`src/rtl/serial_compare.sv`:
```
// serial_compare: bit-serial magnitude comparator, LSB first.
//
// Captures two BITS-wide operands on an accepted start and scans one bit per
// clock. Because later (higher) bits overwrite the running less-than flag, the
// most significant differing bit decides the result. In signed mode the sign
// bit is treated inversely: a set sign bit on A means A is the smaller value.
//
// Ports:
//   clk       - clock, rising edge
//   rst       - asynchronous active-high reset
//   a_i, b_i  - operands, sampled only on an accepted start
//   mode_i    - 0 = unsigned, 1 = two's-complement signed (sampled on start)
//   start_i   - comparison request, honoured only in idle
//   busy_o    - high while a comparison is in flight (run and done cycles)
//   done_o    - one-cycle pulse; results valid from this cycle on
//   less_o    - A < B for the last completed comparison
//   equal_o   - A == B for the last completed comparison
//   greater_o - A > B for the last completed comparison
module serial_compare #(
  parameter int unsigned BITS = 8
) (
  input  logic            clk,
  input  logic            rst,
  input  logic [BITS-1:0] a_i,
  input  logic [BITS-1:0] b_i,
  input  logic            mode_i,
  input  logic            start_i,
  output logic            busy_o,
  output logic            done_o,
  output logic            less_o,
  output logic            equal_o,
  output logic            greater_o
);

  localparam int unsigned CntW = (BITS > 1) ? $clog2(BITS) : 1;
  localparam logic [CntW-1:0] LastCnt = CntW'(BITS - 1);

  typedef enum logic [1:0] {
    StIdle,
    StRun,
    StDone
  } state_e;

  state_e          state_q;
  logic [BITS-1:0] sa_q, sb_q;
  logic            mode_q;
  logic [CntW-1:0] cnt_q;
  logic            lt_q, eq_q;
  logic            busy_q, done_q, less_q, equal_q, greater_q;

  logic a_bit, b_bit, bit_diff, msb;
  logic lt_d, eq_d;

  // Per-bit step of the scan; used by the run state below.
  always_comb begin
    a_bit    = sa_q[0];
    b_bit    = sb_q[0];
    bit_diff = a_bit ^ b_bit;
    msb      = (cnt_q == LastCnt);
    lt_d     = lt_q;
    if (bit_diff) begin
      // On the sign bit a set A bit means A is negative, hence smaller.
      lt_d = (msb && mode_q) ? a_bit : b_bit;
    end
    eq_d = eq_q & ~bit_diff;
  end

  always_ff @(posedge clk or posedge rst) begin
    if (rst) begin
      state_q   <= StIdle;
      sa_q      <= '0;
      sb_q      <= '0;
      mode_q    <= 1'b0;
      cnt_q     <= '0;
      lt_q      <= 1'b0;
      eq_q      <= 1'b0;
      busy_q    <= 1'b0;
      done_q    <= 1'b0;
      less_q    <= 1'b0;
      equal_q   <= 1'b0;
      greater_q <= 1'b0;
    end else begin
      unique case (state_q)
        StIdle: begin
          done_q <= 1'b0;
          if (start_i) begin
            sa_q    <= a_i;
            sb_q    <= b_i;
            mode_q  <= mode_i;
            lt_q    <= 1'b0;
            eq_q    <= 1'b1;
            cnt_q   <= '0;
            busy_q  <= 1'b1;
            state_q <= StRun;
          end
        end
        StRun: begin
          sa_q  <= sa_q >> 1;
          sb_q  <= sb_q >> 1;
          cnt_q <= cnt_q + 1'b1;
          lt_q  <= lt_d;
          eq_q  <= eq_d;
          if (msb) begin
            // Results change only here, so they hold until the next done.
            less_q    <= lt_d;
            equal_q   <= eq_d;
            greater_q <= ~lt_d & ~eq_d;
            done_q    <= 1'b1;
            state_q   <= StDone;
          end
        end
        StDone: begin
          done_q  <= 1'b0;
          busy_q  <= 1'b0;
          state_q <= StIdle;
        end
        default: begin
          done_q  <= 1'b0;
          busy_q  <= 1'b0;
          state_q <= StIdle;
        end
      endcase
    end
  end

  assign busy_o    = busy_q;
  assign done_o    = done_q;
  assign less_o    = less_q;
  assign equal_o   = equal_q;
  assign greater_o = greater_q;

endmodule
```
`config.mk`:
```
export PLATFORM = ihp-sg13g2
export DESIGN_NAME = serial_compare
export DESIGN_NICKNAME = d
export VERILOG_FILES = /design/src/rtl/serial_compare.sv
export SDC_FILE = /design/constraint.sdc
export NUM_CORES = 1
export LEC_CHECK = 0
export ABC_AREA = 1
export BUFFER_PORTS_ARGS = -buffer_cell sg13g2_buf_2
export CORE_UTILIZATION = 49
export CTS_BUF_LIST = sg13g2_buf_16
export DETAILED_ROUTE_END_ITERATION = 6
export MAX_ROUTING_LAYER = Metal4
export PLACE_DENSITY = 0.76
export SLEW_MARGIN = 20
export SYNTH_ARGS = -nofsm -noshare
export SYNTH_HDL_FRONTEND = slang
export SYNTH_SLANG_ARGS = --single-unit
```
`constraint.sdc`:
```
create_clock -name clk -period 0.8 [get_ports clk]
set_input_delay 0.04 -clock clk [delete_from_list [all_inputs] [get_ports clk]]
set_output_delay 0.04 -clock clk [all_outputs]
set_load 0.03 [all_outputs]
```
* Word-level counts from Yosys, hierarchy flattened
Index checks and enable logic that the tools add are counted.
** Operators by class
- Add/subtract/negate cells :: 1
- Equal/unequal tests :: 4
- Muxes and demuxes :: 18
- Bitwise logic cells :: 7
- Reductions and logical operators :: 8
** Operators with widths (count)
- one-hot mux 8 bit (2 select lines) :: 2
- 2-to-1 mux 8 bit :: 2
- AND reduction 2 bit :: 5
- 2-to-1 mux 1 bit :: 6
- one-hot mux 1 bit (2 select lines) :: 3
- one-hot mux 3 bit (2 select lines) :: 1
- 2-to-1 mux 2 bit :: 2
- inequality test 2 bit (second input constant) :: 2
- NOT 1 bit :: 4
- one-hot mux 2 bit (2 select lines) :: 1
- adder 3 x 1 -> 3 bit (second input constant) :: 1
- == test 3 bit (second input constant) :: 1
- 2-to-1 mux 3 bit :: 1
- bitwise AND 1 bit :: 2
- == test 2 x 1 -> 1 bit (second input constant) :: 1
- zero test 2 bit :: 1
- nonzero test 2 bit :: 1
- logical AND 1 bit :: 1
- XOR 1 bit :: 1
** Word-level totals
- Flip-flop bits (word level) :: 29

* Depth between registers and ports, before layout
Gate-level depths: netlist (run 1).
- Word-level depth :: 6
- Gate-level depth with buffers :: 8
- Depth with buffers taken out :: 8

* Least setup slack after synthesis (run 1)
OpenSTA, ideal clock, no wires.
- Path type :: register to register
- Start point :: register state_q[0]
- End point :: register greater_q (netlist: greater_o)
- Arrival time :: 0.681 ns
- Required time :: 0.683 ns
- Path slack :: 0.002 ns
- Cell stages (with the launch flop) :: 7
- Period minus slack after synthesis :: 0.798 ns
- Cells stage by stage :: dfrbpq_1 -> inv_2 -> nor2_2 -> nand2_2 -> nor2_2 -> nand3_1 -> nand2_1
** Between the ends
- Word-level cells in the longest chain between the ends :: 2
** RTL lines
- from (decl) :: RTL line 44 : state_e state_q;
- from (signal assigned) :: RTL line 70 : state_q <= StIdle;
- from (signal assigned) :: RTL line 94 : state_q <= StRun;
- from (signal assigned) :: RTL line 109 : state_q <= StDone;
- == test 2 x 1 -> 1 bit :: RTL line 83 : unique case (state_q)
- AND reduction 2 bit (no line)
- to (signal assigned) :: RTL line 107 : greater_q <= ~lt_d & ~eq_d;
- to (decl) :: RTL line 49 : logic busy_q, done_q, less_q, equal_q, greater_q;
Every way passes these cells.
A chain may end at the register's enable or synchronous reset.

* Worst setup path in the final report (run 1)
- Start point :: register state_q[1]
- End point :: register sa_q[1]
** Between the ends
- Word-level cells in the longest chain between the ends :: 3
- Elaborated cells between the ends (all ways) :: 6
** RTL lines
- == test 2 x 1 -> 1 bit / zero test 2 bit (equally long branches) :: RTL line 83
- nonzero test 2 bit (no line) / inequality test 2 bit (equally long branches)
- AND reduction 2 bit (no line)
- to (signal assigned) :: RTL line 87 : sa_q <= a_i;
- to (signal assigned) :: RTL line 98 : sa_q <= sa_q >> 1;
- to (decl) :: RTL line 45 : logic [BITS-1:0] sa_q, sb_q;
Parallel ways exist; a longest one is shown, timed or not.

==> results of run 1 <==
flip-flops by register name (all words and copies together), names as in the netlist:
| signal | flops |
|---|---|
| mode_q | 1 |
| eq_q | 1 |
| done_o | 1 |
| sb_q | 8 |
| less_o | 1 |
| busy_o | 1 |
| lt_q | 1 |
| sa_q | 8 |
| cnt_q | 3 |
| equal_o | 1 |
| state_q | 2 |
| greater_o | 1 |
Yosys cell counts, drive strengths merged:
master  number  share of area [%]
nor3         2               0.76
o21ai        4                1.5
a21oi       20                7.8
inv         26                6.2
nor2         7                2.4
nand2b       1               0.38
a22oi       14                6.3
buf          5                2.0
dfrbpq      29                 59
nand2       33                 10
nand3        3                1.1
mux2         1               0.76
a21o         1               0.53
nor2b        1               0.53
report_power, final:
part	internal, W	switching, W
clock	0.00164	0.000564
combinational	0.00149	0.00145
sequential	0.00295	0.000263
total	0.00609	0.00228
stage by stage:
stage | cells | TNS, ps | setup WS [ps]
final | 214 | -365.7 | -63.27
after global routing | 214 | -1308 | -98.33
after CTS | 211 | -104.4 | -19.71
after detailed placement | 192 | -836.1 | -77.36
after global placement | 192 | -197.5 | -40.65
after floorplan | 147 | 0 | 1.778
per-layer routing:
metal	vias up	GRT usage, %	routed length (um)
Metal1	637	-	-
Metal2	603	18.95	3203
Metal3	73	9.152	2054
Metal4	0	0	307
Metal5	-	-	0
kinds of logic (layout without fill, tap and decap cells):
| logic type | after synthesis | after routing |
|---|---|---|
| AO/OA/AOI/OAI | 39 | 39 |
| buffers and inverters | 31 | 98 |
| flip-flops | 29 | 29 |
| multiplexers | 1 | 1 |
| AND/OR/NAND/NOR | 47 | 47 |
critical path, cell delays in order, from the launching register on:
cell and delay [ps]:
dfrbpq_2 200, buf_2 90, a21oi_2 110, inv_4 60, buf_4 110, a21oi_2 60, a22oi_1 90
path summary, 6_finish.rpt:
| kind | from | end | slack [ps] | cells after the start |
|---|---|---|---|---|
| max in group asynchronous | rst | sb_q[1] | 400 | 4 |
| min in group asynchronous | rst | sa_q[7] | 190 | 3 |
| max reg2reg | state_q[1] | sa_q[1] | -60 | 6 |
| max | state_q[1] | sa_q[1] | -60 | 6 |
| min | b_i[7] | sb_q[7] | 60 | 3 |
| min reg2reg | greater_o | greater_o | 290 | 2 |
what timing repair did:
action / 4_1_cts / 5_1_grt
resized for setup: 17 / 50
endpoints found under the setup margin: 21 / 25
pin swaps: 5 / 32
setup buffers: 7 / 5
area by class of cell:
class,instances,area [um^2]
clock buffer,9,408.2
clock inverter,3,16.33
fill,158,1043
inverter,26,166.9
multi-input combinational,87,905.4
sequential,29,1428
timing repair buffer,60,767.5
cells in the final DEF, fill, tap and decap left out, types with 2 or more instances in the layout:
master    instances
buf_2            31
inv_1            25
dfrbpq_1         25
nand2_1          24
a21oi_2          17
buf_1            15
a22oi_1          14
buf_16           12
nand2_2           9
buf_8             9
nor2_1            5
o21ai_1           4
dfrbpq_2          4
a21oi_1           3
nand3_1           3
inv_4             2
nor2_2            2
nor3_2            2
buf_4             2
==> flow_summary.json, run 1 <==
{
  "status": "complete, but fails checks",
  "violations": "setup timing",
  "drv_slew": 0,
  "worstMarginPinSlew_ps": 211.8,
  "synth_nets": 167,
  "cts_buffers": 9,
  "rows": 18,
  "hold_buffers": 0,
  "placed_cell_area_um2": 2780,
  "dp_hpwl_um": 3388,
  "synth_compound_area_share_pct": 16.21,
  "wirelength_um": 5565,
  "die_area_um2": 11000,
  "cts_tree": "built",
  "root_buffer": "buf_16",
  "vias_per_cell": 6.136,
  "p_leak_nw": 111.0,
  "final_nets": 233,
  "worstSetupPathType": "register to register",
  "ant_nets": 0,
  "grt_max_degree": 9,
  "overflow": 0,
  "total_power_w": 0.008365,
  "setup_slack_ps": -63.27,
  "grtUsageTotal_pct": 9.344,
  "drive_above_1_share_pct": 43.46,
  "io_pins": 25,
  "synthXorXnorAreaFrac_pct": 0,
  "end_kind": "register",
  "grt_pass1_wl_um": 7905,
  "grt_pass1_vias": 1295,
  "cp.required_ps": 820,
  "dr.first_iter.drc_count": 80,
  "insertion_delay_ps": 160,
  "min_period_ps": 863.3,
  "powerDensity_nw_per_um2": 2265,
  "fmax_mhz": 1158,
  "path_max_fanout": 8,
  "start_util_pct": 50.54,
  "cts_num_sinks": 29,
  "worstHoldPathType": "primary input to register",
  "ys_seq_area_share_pct": 59.38,
  "rsz0062_at_grt": "yes",
  "synth-simple-area-share_pct": 15.39,
  "antenna_cells": 0,
  "hold_ws_ps": 62.72,
  "dieHeight_um": 104.9,
  "stdcell_area_um2": 3692,
  "ys_ff_latch": 29,
  "synth_area_um2": 2393,
  "relSlewSlack_pct": 91.55,
  "syn_to_final_growth_pct": 54.28,
  "drv_fanout": 0,
  "synth_comb_area_leader": "compound AO/OA/AOI/OAI gates",
  "final_core_util_pct": 77.97,
  "clockBufferDepth": 2,
  "hold_viol": 0,
  "drtPass1Iterations": 4,
  "portBuffers": 24,
  "vias": 1313,
  "nWellTaps": 0,
  "antenna_found_initial": 0,
  "setup_viol": 16,
  "max_cap_viol_count": 0,
  "start_kind": "register",
  "vdd_ir_drop_max_mv": 19.13,
  "core_um2": 4736,
  "postSynthCellCount": 147,
  "worstPathArrival_ps": 880,
  "ys_types": 21,
  "finClkSkew_ps": 1.149,
  "place_congestion": 0.5888,
  "synthMuxAreaShare_pct": 0.7583,
  "die_x_um": 104.9,
  "yosys_warnings": 1,
  "avgSynthCellArea_um2": 16.28,
  "path_clk_slew_ps": 20,
  "ctsHtreeMaxLevel": 3,
  "wire_per_inst_um": 26.00,
  "min_period_over_period_pct": 107.9,
  "drc": 0
}
No activity file was read; power rests on OpenSTA's default activity.
==> run 2, diff against run 1 <==
--- a/config.mk
+++ b/config.mk
@@ -6,7 +6,7 @@
 export NUM_CORES = 1
 export LEC_CHECK = 0
 export ABC_AREA = 1
-export BUFFER_PORTS_ARGS = -buffer_cell sg13g2_buf_2
+export BUFFER_PORTS_ARGS = -buffer_cell sg13g2_buf_4
 export CORE_UTILIZATION = 49
 export CTS_BUF_LIST = sg13g2_buf_16
 export DETAILED_ROUTE_END_ITERATION = 6
==> run 2 against run 1 <==
Effect of this change:
- the flow still finishes with violations (setup timing)
- clock skew increased by 1.2 ps
- combinational power decreased by 11%
- clock power about the same
- flip-flop and latch count unchanged
- worst hold slack got worse by 4.4 ps
- clock-buffer cell count unchanged
- utilization decreased by 1.4 points
- wire length decreased by 6.3%
- first-iteration DRC count increased by 7.5%
- sequential power about the same
- via count decreased by 5.9%
- cell count decreased by 1.9%
==> flow_summary.json, run 2 (synthesis results as in run 1) <==
{
  "status": "complete, but fails checks",
  "violations": "setup timing",
  "io_pins": 25,
  "cp.required_ps": 840,
  "antenna_cells": 0,
  "end_kind": "register",
  "vias": 1235,
  "powerDensity_nw_per_um2": 2209,
  "drv_fanout": 0,
  "portBuffers": 24,
  "dp_hpwl_um": 3234,
  "final_nets": 229,
  "hold_path_depth": 3,
  "r2r_end": "lt_q",
  "post-place-ws_ps": -76.62,
  "drtPass1Iterations": 4,
  "final_cell_mix": "27 x buf_4, 26 x inv_1, 26 x dfrbpq_1",
  "insertion_delay_ps": 160,
  "root_buffer": "buf_16",
  "grt_pass1_vias": 1202,
  "cts_tree": "built",
  "wire_per_inst_um": 24.84,
  "reg2reg_slack_ps": -90,
  "grt_use_metal4_pct": 0.2234,
  "reg_top3": "sa_q (8), sb_q (8), cnt_q (3)",
  "worstSetupPathType": "register to register",
  "die_x_um": 104.9,
  "antenna_found_initial": 0,
  "vdd_ir_drop_max_mv": 30.26,
  "worstHoldPathType": "primary input to register",
  "rsz0062_at_grt": "yes",
  "finClkSkew_ps": 2.337,
  "p_leak_nw": 111.7,
  "cts_num_sinks": 29,
  "worstMarginPinSlew_ps": 232.2,
  "path_clk_slew_ps": 20,
  "die_area_um2": 11000,
  "setup_viol": 5,
  "nFillCells": 166,
  "wirelength_um": 5217,
  "cts_buffers": 9,
  "grt_max_degree": 9,
  "crit_start": "cnt_q[0]",
  "hold_buffers": 0,
  "grt_use_metal2_pct": 18.10,
  "max_cap_viol_count": 0,
  "fmax_mhz": 1119,
  "start_kind": "register",
  "core_um2": 4736,
  "syn_to_final_growth_pct": 51.55,
  "dr.first_iter.drc_count": 86,
  "nWellTaps": 0,
  "path_max_fanout": 5,
  "worstPathArrival_ps": 930,
  "ctsHtreeMaxLevel": 3,
  "place_congestion": 0.5895,
  "hold_viol": 0,
  "busiest_layer": "Metal2",
  "grtUsageTotal_pct": 9.023,
  "multi_input_area_um2": 876.4,
  "setup_slack_ps": -93.46,
  "drive_above_1_share_pct": 38.57,
  "drc": 0,
  "clockBufferDepth": 2,
  "final_core_util_pct": 76.59,
  "placed_cells": 191,
  "min_period_ps": 893.5,
  "r2r_start": "cnt_q[0]",
  "ant_nets": 0,
  "start_util_pct": 50.54,
  "min_period_over_period_pct": 111.7,
  "overflow": 0,
  "grt_util_metal3_pct": 8.818,
  "dieHeight_um": 104.9,
  "min_from": "b_i[7]",
  "layout_commonest_cell": "buf_4",
  "vias_per_cell": 5.881,
  "r2r_cells": 7,
  "worstHoldEndpoint": "sb_q[7]",
  "grt_pass1_wl_um": 7588,
  "final-seq-area_um2": 1426,
  "rows": 18,
  "relSlewSlack_pct": 90.74,
  "drv_slew": 0,
  "final_cells": 210
}
-- run 2: cell count changes in the layout (fill, tap and decap cells not counted), sizes merged --
cell	change
buf	-4
-- run 2: per-layer routing --
metal   up-vias  wire [um]
Metal5        -          0
Metal4        0        160
Metal3       43       1949
Metal2      563       3107
Metal1      629          -
-- run 2: final cells by class --
class / count / share of cell area (%)
Sequential cell: 29 / 39.32
Multi-Input combinational cell: 87 / 24.16
Timing Repair Buffer: 56 / 20.46
Clock buffer: 9 / 11.26
Inverter: 26 / 4.352
Clock inverter: 3 / 0.4502
-- run 2: worst max-delay path: stages, from the launching register on --
cell      delay (ps)
dfrbpq_2         190
nand2_2           70
nor2b_2          150
nand3_1          130
nand2_2           70
nand2_2           60
nand2_1           50
nand2_1           40
-- run 2: stage by stage --
stage	power, W	setup TNS (ps)	area (um^2)	hold WS, ps
6_report	0.008013	-262.9	3627	58.33
5_1_grt	0.008384	-803.0	3627	65.57
3_5_place_dp	0.004968	-232.9	2887	217.2
3_3_place_gp	0.004882	-0.2534	2887	205.4
4_1_cts	0.007394	-60.41	3415	53.59
2_1_floorplan	0.004316	0	2393	139.4
-- run 2: report_power, final --
group	total [W]	switching, W	internal, W
combinational	0.00263	0.00136	0.00127
sequential	0.00319	0.000241	0.00295
clock	0.00220	0.000558	0.00164
total	0.00801	0.00216	0.00586
-- run 2: worst max path at each step --
stage,end,cells after the start
final,lt_q,7
after floorplan,greater_o,6
after detailed placement,sa_q[2],6
after CTS,sb_q[5],5
after global placement,sa_q[4],4
after global routing,lt_q,7
-- run 2: what timing repair did --
item | in CTS | in global routing
resized for setup | 14 | 32
setup endpoints to repair | 16 | 23
gates cloned | 0 | 0
setup buffers | 7 | 2
pin swaps | 4 | 11
